===== src/rtl/quad_input_filter_pkg.sv =====
// Shared constants and helpers for the quadrature input filter.
package quad_pkg;

  localparam int unsigned STABLE_CYCLES_DEF = 1000;
  localparam int unsigned ERR_W_DEF         = 8;

  // Ceiling log2 with a floor of 1 bit, used to size the stability counter.
  function automatic int unsigned clog2(input int unsigned v);
    int unsigned r;
    r = 0;
    for (int unsigned i = 0; i < 32; i++) begin
      if ((64'd1 << i) < 64'(v)) r = i + 1;
    end
    return (r == 0) ? 1 : r;
  endfunction

endpackage


===== src/rtl/quad_input_filter_if.sv =====
// Encoder-side bus: raw A/B lines in, conditioned lines and error status out.
interface quad_input_filter_if
  import quad_pkg::*;
#(
  parameter int unsigned ERR_W = ERR_W_DEF
);

  logic             A;
  logic             B;
  logic             clear_err;
  logic             A_clean;
  logic             B_clean;
  logic             ready;
  logic             err;
  logic [ERR_W-1:0] err_count;

  modport master (
    output A, B, clear_err,
    input  A_clean, B_clean, ready, err, err_count
  );

  modport slave (
    input  A, B, clear_err,
    output A_clean, B_clean, ready, err, err_count
  );

endinterface


===== src/rtl/quad_input_filter_debounce_channel.sv =====
// One encoder line: two-flop synchroniser, stability counter and clean output flop.
module debounce_channel
  import quad_pkg::*;
#(
  parameter int unsigned STABLE_CYCLES = STABLE_CYCLES_DEF,
  parameter int unsigned CNT_W         = clog2(STABLE_CYCLES_DEF)
) (
  input  logic clk,
  input  logic rst_n,
  input  logic raw_i,
  output logic synced_o,
  output logic clean_o,
  output logic flip_c
);

  localparam logic [CNT_W-1:0] CNT_MAX = CNT_W'(STABLE_CYCLES - 1);

  logic             s1_q;
  logic             s2_q;
  logic             clean_q;
  logic             clean_d;
  logic [CNT_W-1:0] cnt_q;
  logic [CNT_W-1:0] cnt_d;

  // Follow the synced level only after it has differed for STABLE_CYCLES cycles.
  always_comb begin
    cnt_d   = cnt_q;
    clean_d = clean_q;
    flip_c  = 1'b0;
    if (s2_q == clean_q) begin
      cnt_d = '0;
    end else if (cnt_q == CNT_MAX) begin
      clean_d = s2_q;
      cnt_d   = '0;
      flip_c  = 1'b1;
    end else begin
      cnt_d = cnt_q + CNT_W'(1);
    end
  end

  // Synchroniser, counter and clean level registers.
  always_ff @(posedge clk or negedge rst_n) begin
    if (!rst_n) begin
      s1_q    <= 1'b0;
      s2_q    <= 1'b0;
      clean_q <= 1'b0;
      cnt_q   <= '0;
    end else begin
      s1_q    <= raw_i;
      s2_q    <= s1_q;
      clean_q <= clean_d;
      cnt_q   <= cnt_d;
    end
  end

  assign synced_o = s2_q;
  assign clean_o  = clean_q;

endmodule


===== src/rtl/quad_input_filter.sv =====
// Debounces the encoder A/B lines and flags simultaneous (illegal) clean toggles.
module quad_input_filter
  import quad_pkg::*;
#(
  parameter int unsigned STABLE_CYCLES = STABLE_CYCLES_DEF,
  parameter int unsigned CNT_W         = clog2(STABLE_CYCLES),
  parameter int unsigned ERR_W         = ERR_W_DEF
) (
  input  logic                clk,
  input  logic                rst_n,
  quad_input_filter_if.slave  bus
);

  localparam logic [1:0]       FILL_FULL = 2'd2;
  localparam logic [ERR_W-1:0] ERR_MAX   = {ERR_W{1'b1}};

  logic             a_s2, a_clean, a_flip;
  logic             b_s2, b_clean, b_flip;
  logic [1:0]       fill_q, fill_d;
  logic             ready_q, ready_d;
  logic             err_q, err_d;
  logic [ERR_W-1:0] err_cnt_q, err_cnt_d;

  debounce_channel #(.STABLE_CYCLES(STABLE_CYCLES), .CNT_W(CNT_W)) u_deb_a (
    .clk(clk), .rst_n(rst_n), .raw_i(bus.A),
    .synced_o(a_s2), .clean_o(a_clean), .flip_c(a_flip)
  );

  debounce_channel #(.STABLE_CYCLES(STABLE_CYCLES), .CNT_W(CNT_W)) u_deb_b (
    .clk(clk), .rst_n(rst_n), .raw_i(bus.B),
    .synced_o(b_s2), .clean_o(b_clean), .flip_c(b_flip)
  );

  // Fill tracking, arming, illegal-toggle detection and saturating error count.
  always_comb begin
    fill_d    = fill_q;
    ready_d   = ready_q;
    err_d     = 1'b0;
    err_cnt_d = err_cnt_q;
    if (fill_q != FILL_FULL) fill_d = fill_q + 2'd1;
    if (fill_q == FILL_FULL && a_s2 == a_clean && b_s2 == b_clean) ready_d = 1'b1;
    // Both clean flops change on the coming edge: a skipped quadrature state.
    err_d = ready_q & a_flip & b_flip;
    if (bus.clear_err) begin
      err_cnt_d = '0;
    end else if (err_d && err_cnt_q != ERR_MAX) begin
      err_cnt_d = err_cnt_q + ERR_W'(1);
    end
  end

  // Status registers.
  always_ff @(posedge clk or negedge rst_n) begin
    if (!rst_n) begin
      fill_q    <= '0;
      ready_q   <= 1'b0;
      err_q     <= 1'b0;
      err_cnt_q <= '0;
    end else begin
      fill_q    <= fill_d;
      ready_q   <= ready_d;
      err_q     <= err_d;
      err_cnt_q <= err_cnt_d;
    end
  end

  assign bus.A_clean   = a_clean;
  assign bus.B_clean   = b_clean;
  assign bus.ready     = ready_q;
  assign bus.err       = err_q;
  assign bus.err_count = err_cnt_q;

endmodule


===== src/flat_wrapper.sv =====
// flat-port wrapper written by rule: the top's interface ports become plain ports
module quad_input_filter_flat import quad_pkg::*;
#(
  parameter int unsigned STABLE_CYCLES = STABLE_CYCLES_DEF,
  parameter int unsigned CNT_W         = clog2(STABLE_CYCLES),
  parameter int unsigned ERR_W         = ERR_W_DEF
)
  (clk, rst_n, bus_A, bus_B, bus_clear_err, bus_A_clean, bus_B_clean, bus_ready, bus_err, bus_err_count);
  quad_input_filter_if #(.ERR_W(ERR_W)) bus_i ();
  input  logic clk;
  input  logic rst_n;
  input wire logic [$bits(bus_i.A)-1:0] bus_A;
  input wire logic [$bits(bus_i.B)-1:0] bus_B;
  input wire logic [$bits(bus_i.clear_err)-1:0] bus_clear_err;
  output wire logic [$bits(bus_i.A_clean)-1:0] bus_A_clean;
  output wire logic [$bits(bus_i.B_clean)-1:0] bus_B_clean;
  output wire logic [$bits(bus_i.ready)-1:0] bus_ready;
  output wire logic [$bits(bus_i.err)-1:0] bus_err;
  output wire logic [$bits(bus_i.err_count)-1:0] bus_err_count;
  assign bus_i.A = bus_A;
  assign bus_i.B = bus_B;
  assign bus_i.clear_err = bus_clear_err;
  assign bus_A_clean = bus_i.A_clean;
  assign bus_B_clean = bus_i.B_clean;
  assign bus_ready = bus_i.ready;
  assign bus_err = bus_i.err;
  assign bus_err_count = bus_i.err_count;
  quad_input_filter #(.STABLE_CYCLES(STABLE_CYCLES), .CNT_W(CNT_W), .ERR_W(ERR_W)) u_core (.clk(clk), .rst_n(rst_n), .bus(bus_i));
endmodule

===== config.mk =====
export PLATFORM = ihp-sg13g2
export DESIGN_NAME = quad_input_filter_flat
export DESIGN_NICKNAME = d
export VERILOG_FILES = /design/src/rtl/quad_input_filter_pkg.sv /design/src/rtl/quad_input_filter_if.sv /design/src/rtl/quad_input_filter_debounce_channel.sv /design/src/rtl/quad_input_filter.sv /design/src/flat_wrapper.sv
export SDC_FILE = /design/constraint.sdc
export NUM_CORES = 1
export LEC_CHECK = 0
export ABC_AREA = 1
export BUFFER_PORTS_ARGS = -buffer_cell sg13g2_buf_4
export CAP_MARGIN = 10
export CELL_PAD_IN_SITES_DETAIL_PLACEMENT = 0
export CELL_PAD_IN_SITES_GLOBAL_PLACEMENT = 2
export CORE_MARGIN = 20
export CORE_UTILIZATION = 39
export CTS_CLUSTER_SIZE = 5
export DETAILED_ROUTE_END_ITERATION = 16
export GPL_ROUTABILITY_DRIVEN = 0
export PLACE_DENSITY = 0.88
export REMOVE_ABC_BUFFERS = 1
export SLEW_MARGIN = 25
export SYNTH_ARGS = -nofsm -noshare
export SYNTH_HDL_FRONTEND = slang
export SYNTH_SLANG_ARGS = --single-unit
export TNS_END_PERCENT = 30

===== constraint.sdc =====
create_clock -name clk -period 1.25 [get_ports clk]
set_input_delay 0.125 -clock clk [delete_from_list [all_inputs] [get_ports clk]]
set_output_delay 0.125 -clock clk [all_outputs]
set_load 0.005 [all_outputs]

==> metrics.yaml, run 1 <==
clock_tree:
  clock_latency_ns: 0.22
  cts.clk_slew.worst_paths_ns: 0.04
  ctsResizeCount: 0
  htreeDepth: 3
  cts_made_buffers: 9
  cts_tree: "built"
  cts_num_sinks: 38
  cts_buffer_depth: 2
  clockRootBuffer: "buf_4"
logic_synthesis:
  yosysUniqueCellTypes: 23
  synth_commonest_cells: "dfrbpq_1 (38), nand2_1 (35), nor2_1 (31)"
  synth_top_area_cell: "dfrbpq_1"
  syn_avg_cell_area_um2: 16.4
  post-synth-top-area-fraction: 0.595
  synthCells: 191
  ys_warn_count: 1
  synth-seq-cells: 38
  synth_seq_area_share: 0.595
  yosys.cell_count.top_type: "dfrbpq_1"
  synth_ff_type: "dfrbpq_1"
  ys_top_cells_by_area: "dfrbpq_1 (60%), nand2_1 (8.1%), nor2_1 (7.2%)"
  mappedNetlistArea_um2: 3130
global_routing:
  grt_max_degree: 9
  grt_use_total: 0.0440
  grt_pass1_wl_um: 7900
  grt_pass1_vias: 1374
  overflow: 0
  antenna_found_initial: 0
timing:
  hold_violations: 0
  fin_skew_ns: 0.00529
  setup_viol: 0
  worstMarginPinSlew_ns: 0.223
  final_min_period_over_clock_period: 0.941
  report.final.slew_viol_count: 0
  fin_crit_ns: 1.18
  slew_headroom: 0.911
  fmaxAchievable_ghz: 0.850
  drv_fanout: 0
power:
  p_sw_uw: 315
  combinationalPowerShare: 0.027
  power.total_mw: 2.25
  p_int_mw: 1.94
  peakVddDrop_mv: 6.01
  power_density_nw_per_um2: 616
  clockPowerShare: 0.238
  swShare: 0.140
  leakagePower_nw: 252
  seqPwrFrac: 0.735
cells_and_area:
  num_antenna_cells: 0
  post-route-util: 0.493
  syn_to_final_growth_pct: 17.0
  fin_nets: 242
  fin_cells: 237
  layout-drive-gt1-share: 0.165
worst_setup_path:
  r2r-start: "u_core.bus.err_count[2]"
  r2r_slack_ns: 0.07
  crit_start: "u_core.bus.err_count[2]"
  crit_arrival_ns: 1.28
  reg2reg_depth: 7
  r2r-end: "u_core.bus.err_count[1]"
  critPathLaunchType: "flop"
  cp_max_fo: 6
  worst-setup-path-type: "flop to flop"
  cp.required_ns: 1.36
  crit_path_end_kind: "flop"
  crit_path_end: "u_core.bus.err_count[1]"
floorplanning:
  rows: 22
  pin_count: 17
  coreArea_um2: 7420
  die_x_um: 130
  nWellTaps: 0
  die_area_um2: 16800
  die_h_um: 130
  initial_core_util: 0.421
status:
  status: "completed"
routing:
  ant_nets: 0
  drt_iter0_drc: 48
  wl_um: 4930
  first_pass_iters: 4
  vias_per_cell: 5.70
  wl_per_cell_um: 20.8
  drc_errors: 0
  num_vias: 1350
placement:
  io_buffers: 16
  dp_hpwl_um: 3740
  place_inst: 216
min_path:
  worstHoldPathType: "input port to flop"
job:
  max-cap-violations: 0
critical path: stages (launching register included):
cell	delay, ns
dfrbpq_1	0.22
nand3_1	0.15
nor3_2	0.16
nand4_1	0.19
nand2_2	0.11
buf_1	0.10
nand3_1	0.08
nand2_1	0.05
worst min-delay path by stage:
stage	from	endpoint	slack (ns)	cells after the start
floorplan	bus_A	u_core.u_deb_a.s1_q	0.16	0
global placement	u_core.u_deb_b.s1_q	u_core.u_deb_b.synced_o	0.19	0
detailed placement	u_core.u_deb_b.s1_q	u_core.u_deb_b.synced_o	0.19	0
CTS	bus_clear_err	u_core.bus.err_count[7]	0.06	2
global route	bus_clear_err	u_core.bus.err_count[7]	0.05	2
finish	bus_clear_err	u_core.bus.err_count[7]	0.07	2
kinds of logic after synthesis:
kind of cell           synth area share
AO/OA/AOI/OAI                    0.0348
XOR/XNOR                         0.0139
buffers and inverters            0.0400
AND/OR/NAND/NOR                   0.310
multiplexers                    0.00580
flip-flops                        0.595
metrics by stage:
stage	TNS, ns	hold slack (ns)	instance area, um2	setup WS, ns
after CTS	0	0.0635	3600	0.00128
after detailed placement	0	0.186	3430	0.0122
after floorplan	0	0.157	3110	0.213
after global routing	-0.00162	0.0541	3660	-0.00162
final	0	0.0730	3660	0.0736
after global placement	0	0.186	3430	0.152
cell usage in the layout, fill, tap and decap left out, types with 3 or more instances in the layout:
cell type,netlist,routed
nand2_2,5,5
buf_4,0,25
nor2_1,31,31
nand2_1,35,35
nor2b_2,3,3
nor2b_1,3,3
dfrbpq_1,38,38
o21ai_1,4,4
buf_1,2,18
inv_1,19,21
nand3_1,10,10
nor3_1,17,17
a21oi_1,8,8
routing by layer:
metal | wire length (um) | GRT usage
Metal5 | 0 | 0
Metal4 | 63 | 0
Metal3 | 2110 | 0.0677
Metal2 | 2760 | 0.114
cell type report:
cell class,instances,area (um2)
fill,437,3770
sequential,38,1860
multi-input combinational,131,1140
timing repair buffer,37,405
clock buffer,9,131
inverter,20,111
clock inverter,2,10.9
power groups by stage:
| stage | Sequential (mW) | Clock, mW | Combinational [mW] |
|---|---|---|---|
| finish | 1.66 | 0.537 | 0.0618 |
| global route | 1.65 | 0.602 | 0.0685 |
| CTS | 1.66 | 0.558 | 0.0630 |
| detailed placement | 1.67 | 0 | 0.0587 |
| global placement | 1.67 | 0 | 0.0554 |
| floorplan | 1.67 | 0 | 0.0234 |
repair_timing:
action                                  CTS  global route
endpoints found under the setup margin    0             6
hold buffers                              2             0
setup buffers                             0             8
hold endpoints to repair                  2             0
sequential cells by signal, indices dropped and copies added, names as in the netlist, 2 cells and up:
name and count:
u_core.u_deb_a.cnt_q 10, u_core.bus.err_count 8, u_core.fill_q 2, u_core.u_deb_b.cnt_q 10
Note: power is estimated with default switching activity, not from simulation.
==> run 2: changes to the inputs <==
Settings changed: CORE_MARGIN 20 to not set, GPL_TIMING_DRIVEN set to 0.
==> run 2 against run 1 <==
Compared with the run above:
- wire length decreased by 2.9%
- clock-buffer cell count unchanged
- utilization is 1.7 points lower
- fmax rose by 0.71%
- critical endpoint is now u_core.bus.err_count[0]
- sequential share of layout area down 0.13 points
- critical path type unchanged
- register-to-register slack hardly changed
- clock skew down 0.0019 ns
==> metrics.yaml, run 2 (synthesis gave the netlist of run 1 again) <==
timing:
  fin_skew_ns: 0.00344
  fmaxAchievable_ghz: 0.856
  slew_headroom: 0.903
  hold_violations: 0
  worstMarginPinSlew_ns: 0.244
  setup_viol: 0
  fin_crit_ns: 1.17
  rsz0062_at_grt: "yes"
  drv_fanout: 0
  hold_ws_ns: 0.0659
  final_min_period_over_clock_period: 0.934
  report.final.slew_viol_count: 0
power:
  combinationalPowerShare: 0.028
  leakagePower_nw: 261
  power_density_nw_per_um2: 617
  p_sw_uw: 324
  p_int_mw: 1.94
  clockPowerShare: 0.241
  swShare: 0.143
  peakVddDrop_mv: 3.72
  seqPwrFrac: 0.731
worst_setup_path:
  cp_max_fo: 4
  critPathLaunchType: "flop"
  worst-setup-path-type: "flop to flop"
  crit_start: "u_core.u_deb_b.cnt_q[0]"
  crit_arrival_ns: 1.28
  crit_path_end_kind: "flop"
  cp_slowest_cell: "dfrbpq_1"
  cp.required_ns: 1.36
  r2r-start: "u_core.u_deb_b.cnt_q[0]"
  crit_chain: "nand2_2, nor2b_2, nand2_1, nor2_2, nor2b_2, buf_1, buf_1, a21oi_1, nor2_1"
  cpPeakStageDelay_ns: 0.21
routing:
  wl_per_cell_um: 20.1
  vias_per_cell: 5.37
  drt_iter0_drc: 65
  first_pass_iters: 4
  ant_nets: 0
  drc_errors: 0
  wl_um: 4780
  num_vias: 1278
min_path:
  worstHoldPathType: "input port to flop"
  hp-start: "bus_clear_err"
floorplanning:
  nWellTaps: 0
  pin_count: 17
  rows: 23
  coreArea_um2: 7720
  die_x_um: 125
  die_area_um2: 15500
  initial_core_util: 0.405
  die_h_um: 125
cells_and_area:
  num_antenna_cells: 0
  design_area_um2: 3670
  fin_nets: 243
  n_fill_cell: 490
  final_cell_mix: "dfrbpq_1 (37), nand2_1 (35), nor2_1 (30)"
  syn_to_final_growth_pct: 17.4
  final_common_cell: "dfrbpq_1"
  layout-drive-gt1-share: 0.172
clock_tree:
  clock_latency_ns: 0.23
  cts_tree: "built"
  clockRootBuffer: "buf_4"
  cts.clk_slew.worst_paths_ns: 0.04
  cts_num_sinks: 38
  htreeDepth: 3
  cts_buffer_depth: 2
  cts_made_buffers: 9
placement:
  io_buffers: 16
  dp_hpwl_um: 3390
  post_dp_cell_area_um2: 3390
global_routing:
  overflow: 0
  grt_pass1_wl_um: 7980
  grt_max_degree: 9
  antenna_found_initial: 0
  grt_pass1_vias: 1397
  grt_use_total: 0.0468
job:
  max-cap-violations: 0
status:
  status: "completed"
run 2: timing repair:
action | 4_1_cts | 5_1_grt
setup buffers | 3 | 11
resized for setup | 0 | 2
endpoints found under the setup margin | 6 | 10
gates cloned | 0 | 0
hold endpoints to repair | 2 | 0
hold buffers | 2 | 0
pin swaps | 2 | 4
run 2: metrics by stage:
stage	cells	utilization	TNS (ns)	setup WS [ns]	power, mW
floorplan	189	-	0	0.213	1.70
global placement	205	0.433	-0.191	-0.0350	1.73
detailed placement	211	0.439	-0.151	-0.0316	1.73
CTS	227	0.464	0	0.0563	2.28
global route	238	0.475	-0.0560	-0.0362	2.34
finish	238	0.475	0	0.0819	2.26
run 2: path summary, 6_finish.rpt:
kind                       slack, ns  depth (start not counted)                 endpoint
setup / recovery                0.08                          9  u_core.bus.err_count[0]
hold / removal                  0.07                          2  u_core.bus.err_count[7]
min in group asynchronous       0.22                          2  u_core.u_deb_a.cnt_q[8]
max in group asynchronous       0.44                          4  u_core.bus.err_count[6]
hold reg to reg                 0.19                          0  u_core.u_deb_b.synced_o
setup reg to reg                0.08                          9  u_core.bus.err_count[0]
run 2: critical path: cells and delay by family (launching register included):
family	cells	cell delay [ns]
flops	1	0.21
simple gates	6	0.61
compound gates	1	0.07
buf+inv	2	0.17
run 2: per-layer routing:
layer | part of all wire | routed length (um) | GRT usage
Metal2 | 0.55 | 2620 | 0.113
Metal3 | 0.45 | 2150 | 0.0789
Metal4 | 0.0025 | 12 | 0
Metal5 | 0 | 0 | 0
run 2: area by class of cell:
| cell class | count | area, um2 | area share |
|---|---|---|---|
| clock buffers | 9 | 131 | 0.0356 |
| clock inverters | 2 | 10.9 | 0.00297 |
| inverters | 20 | 111 | 0.0302 |
| multi-input cells | 131 | 1140 | 0.311 |
| flip-flops and latches | 38 | 1860 | 0.508 |
| repair buffers | 38 | 412 | 0.112 |
run 2: power groups by stage:
stage | sequential (mW) | combinational (mW) | clock (mW)
after detailed placement | 1.67 | 0.0593 | 0
after CTS | 1.66 | 0.0635 | 0.557
after floorplan | 1.67 | 0.0234 | 0
final | 1.66 | 0.0637 | 0.544
after global routing | 1.65 | 0.0725 | 0.611
after global placement | 1.67 | 0.0535 | 0
==> run 3: changes to the inputs <==
Settings changed: CORE_UTILIZATION 39 to 36, CTS_BUF_LIST set to sg13g2_buf_2, PLACE_DENSITY 0.88 to 0.85.
Clock period 1.25 ns to 1 ns, I/O delays scaled along.
==> run 3 against run 2 <==
Compared with the run above:
- global-route usage is essentially flat
- fmax up 8.0%
- clock skew grew 0.0084 ns
- sequential cell count stayed put
- first-iteration DRC count unchanged
- largest cell class unchanged
- total power increased by 17%
- die area increased by 6.0%
- the flow now finishes with violations (setup timing)
- utilization fell by 3.3 points
- final area rose by 1.3%
- critical path type unchanged
- hold slack better by 0.062 ns
- sequential power up 24%
==> metrics.yaml, run 3 (synthesis gave the netlist of run 1 again) <==
status:
  status: "complete, but fails checks"
  violations: "setup timing"
routing:
  vias_per_cell: 5.38
  wl_per_cell_um: 20.6
  wl_um: 4930
  first_pass_iters: 4
  drc_errors: 0
  drt_iter0_drc: 65
  ant_nets: 0
  num_vias: 1291
timing:
  setup_viol: 9
  fin_crit_ns: 1.08
  fmaxAchievable_ghz: 0.924
  worstMarginPinSlew_ns: 0.237
  rsz0062_at_grt: "yes"
  slew_headroom: 0.905
  hold_violations: 0
  drv_fanout: 0
  fin_skew_ns: 0.0118
  final_min_period_over_clock_period: 1.08
  report.final.slew_viol_count: 0
  layout_setup_ws_ns: -0.0819
power:
  p_sw_uw: 388
  clockPowerShare: 0.192
  swShare: 0.146
  peakVddDrop_mv: 7.18
  leakagePower_nw: 304
  seqPwrFrac: 0.776
  combinationalPowerShare: 0.031
  p_int_mw: 2.27
  power_density_nw_per_um2: 714
min_path:
  worstHoldPathType: "input port to asynchronous set/reset pin"
cells_and_area:
  n_fill_cell: 532
  final_cell_mix: "dfrbpq_1 (30), nand2_1 (29), nor2_1 (28)"
  layout-drive-gt1-share: 0.279
  syn_to_final_growth_pct: 19.0
  post-route-util: 0.443
  num_antenna_cells: 0
  fin_cells: 240
  final_common_cell: "dfrbpq_1"
  fin_nets: 245
clock_tree:
  cts_num_sinks: 38
  clock_latency_ns: 0.26
  cts_made_buffers: 9
  clockRootBuffer: "buf_2"
  htreeDepth: 3
  cts_buffer_depth: 2
  cts_tree: "built"
  cts.clk_slew.worst_paths_ns: 0.07
floorplanning:
  rows: 24
  die_h_um: 128
  die_x_um: 128
  die_area_um2: 16400
  nWellTaps: 0
  pin_count: 17
  coreArea_um2: 8400
  initial_core_util: 0.372
worst_setup_path:
  crit_path_end_kind: "flop"
  cp_max_fo: 4
  r2r-start: "u_core.u_deb_b.cnt_q[0]"
  r2r_slack_ns: -0.08
  r2r-end: "u_core.bus.err_count[6]"
  critPathLaunchType: "flop"
  cp_slowest_cell: "dfrbpq_2"
  worst-setup-path-type: "flop to flop"
  reg2reg_depth: 9
  crit_arrival_ns: 1.22
  cp.required_ns: 1.14
  crit_path_end: "u_core.bus.err_count[6]"
  crit_top_cell: "nand2_2"
  crit_chain: "nand2_2, nor2b_2, nand2_2, nor2_2, nor2b_2, nand2_2, buf_2, nand3_1, nand2_1"
  crit_start: "u_core.u_deb_b.cnt_q[0]"
  cpPeakStageDelay_ns: 0.21
placement:
  io_buffers: 16
  place_inst: 211
  dp_hpwl_um: 3350
global_routing:
  overflow: 0
  grt_use_total: 0.0464
  grt_pass1_wl_um: 8120
  antenna_found_initial: 0
  grt_pass1_vias: 1387
  grt_max_degree: 9
job:
  max-cap-violations: 0
[run 3: repair_timing]
action                                 in CTS  in global routing
pin swaps                                   7                  7
endpoints found under the hold margin       3                  0
resized for setup                          18                  9
setup endpoints to repair                  14                 21
cloned                                      0                  0
hold buffers                                3                  0
setup buffers                              14                  2
[run 3: area by class of cell]
cell class              count  area, um2  area share
flip-flops and latches     38       1880       0.504
inverters                  20        112      0.0302
repair buffers             40        448       0.120
multi-input cells         131       1190       0.320
clock inverters             2       10.9     0.00293
clock buffers               9       81.6      0.0220
[run 3: worst max-delay path, delay by kind of cell (launching register included)]
kind | cells | cell delay (ns)
buffers and inverters | 1 | 0.10
DFF | 1 | 0.21
and+or+nand+nor | 8 | 0.67
[run 3: how the worst min path moves through the flow]
| stage | startpoint | end | cells past startpoint |
|---|---|---|---|
| 3_3_place_gp | u_core.u_deb_a.s1_q | u_core.u_deb_a.synced_o | 0 |
| 6_report | rst_n | u_core.bus.err_count[4] | 2 |
| 3_5_place_dp | u_core.u_deb_b.s1_q | u_core.u_deb_b.synced_o | 0 |
| 4_1_cts | rst_n | u_core.bus.err_count[5] | 2 |
| 2_1_floorplan | bus_A | u_core.u_deb_a.s1_q | 0 |
| 5_1_grt | rst_n | u_core.bus.err_count[5] | 2 |
[run 3: power groups by stage]
stage | Sequential [mW] | Clock [mW] | Combinational (mW)
finish | 2.06 | 0.511 | 0.0829
floorplan | 2.09 | 0 | 0.0293
global route | 2.06 | 0.594 | 0.0937
CTS | 2.06 | 0.536 | 0.0836
detailed placement | 2.09 | 0 | 0.0729
global placement | 2.09 | 0 | 0.0681
[run 3: layer usage]
metal	wire [um]	up-vias	track usage	part of all wire
Metal2	2730	540	0.112	0.55
Metal4	95	0	0.000876	0.019
Metal1	-	735	-	-
Metal5	0	-	0	0
Metal3	2100	16	0.0769	0.43
[run 3: stage by stage]
step	instance area (um2)	hold WS, ns	setup TNS, ns	worst slack (ns)	power, mW
detailed placement	3390	0.186	-2.20	-0.285	2.17
floorplan	3110	0.132	-0.219	-0.0366	2.12
CTS	3680	0.132	-0.550	-0.0816	2.68
finish	3720	0.128	-0.514	-0.0819	2.66
global placement	3340	0.185	-2.23	-0.285	2.16
global route	3720	0.113	-1.75	-0.200	2.75
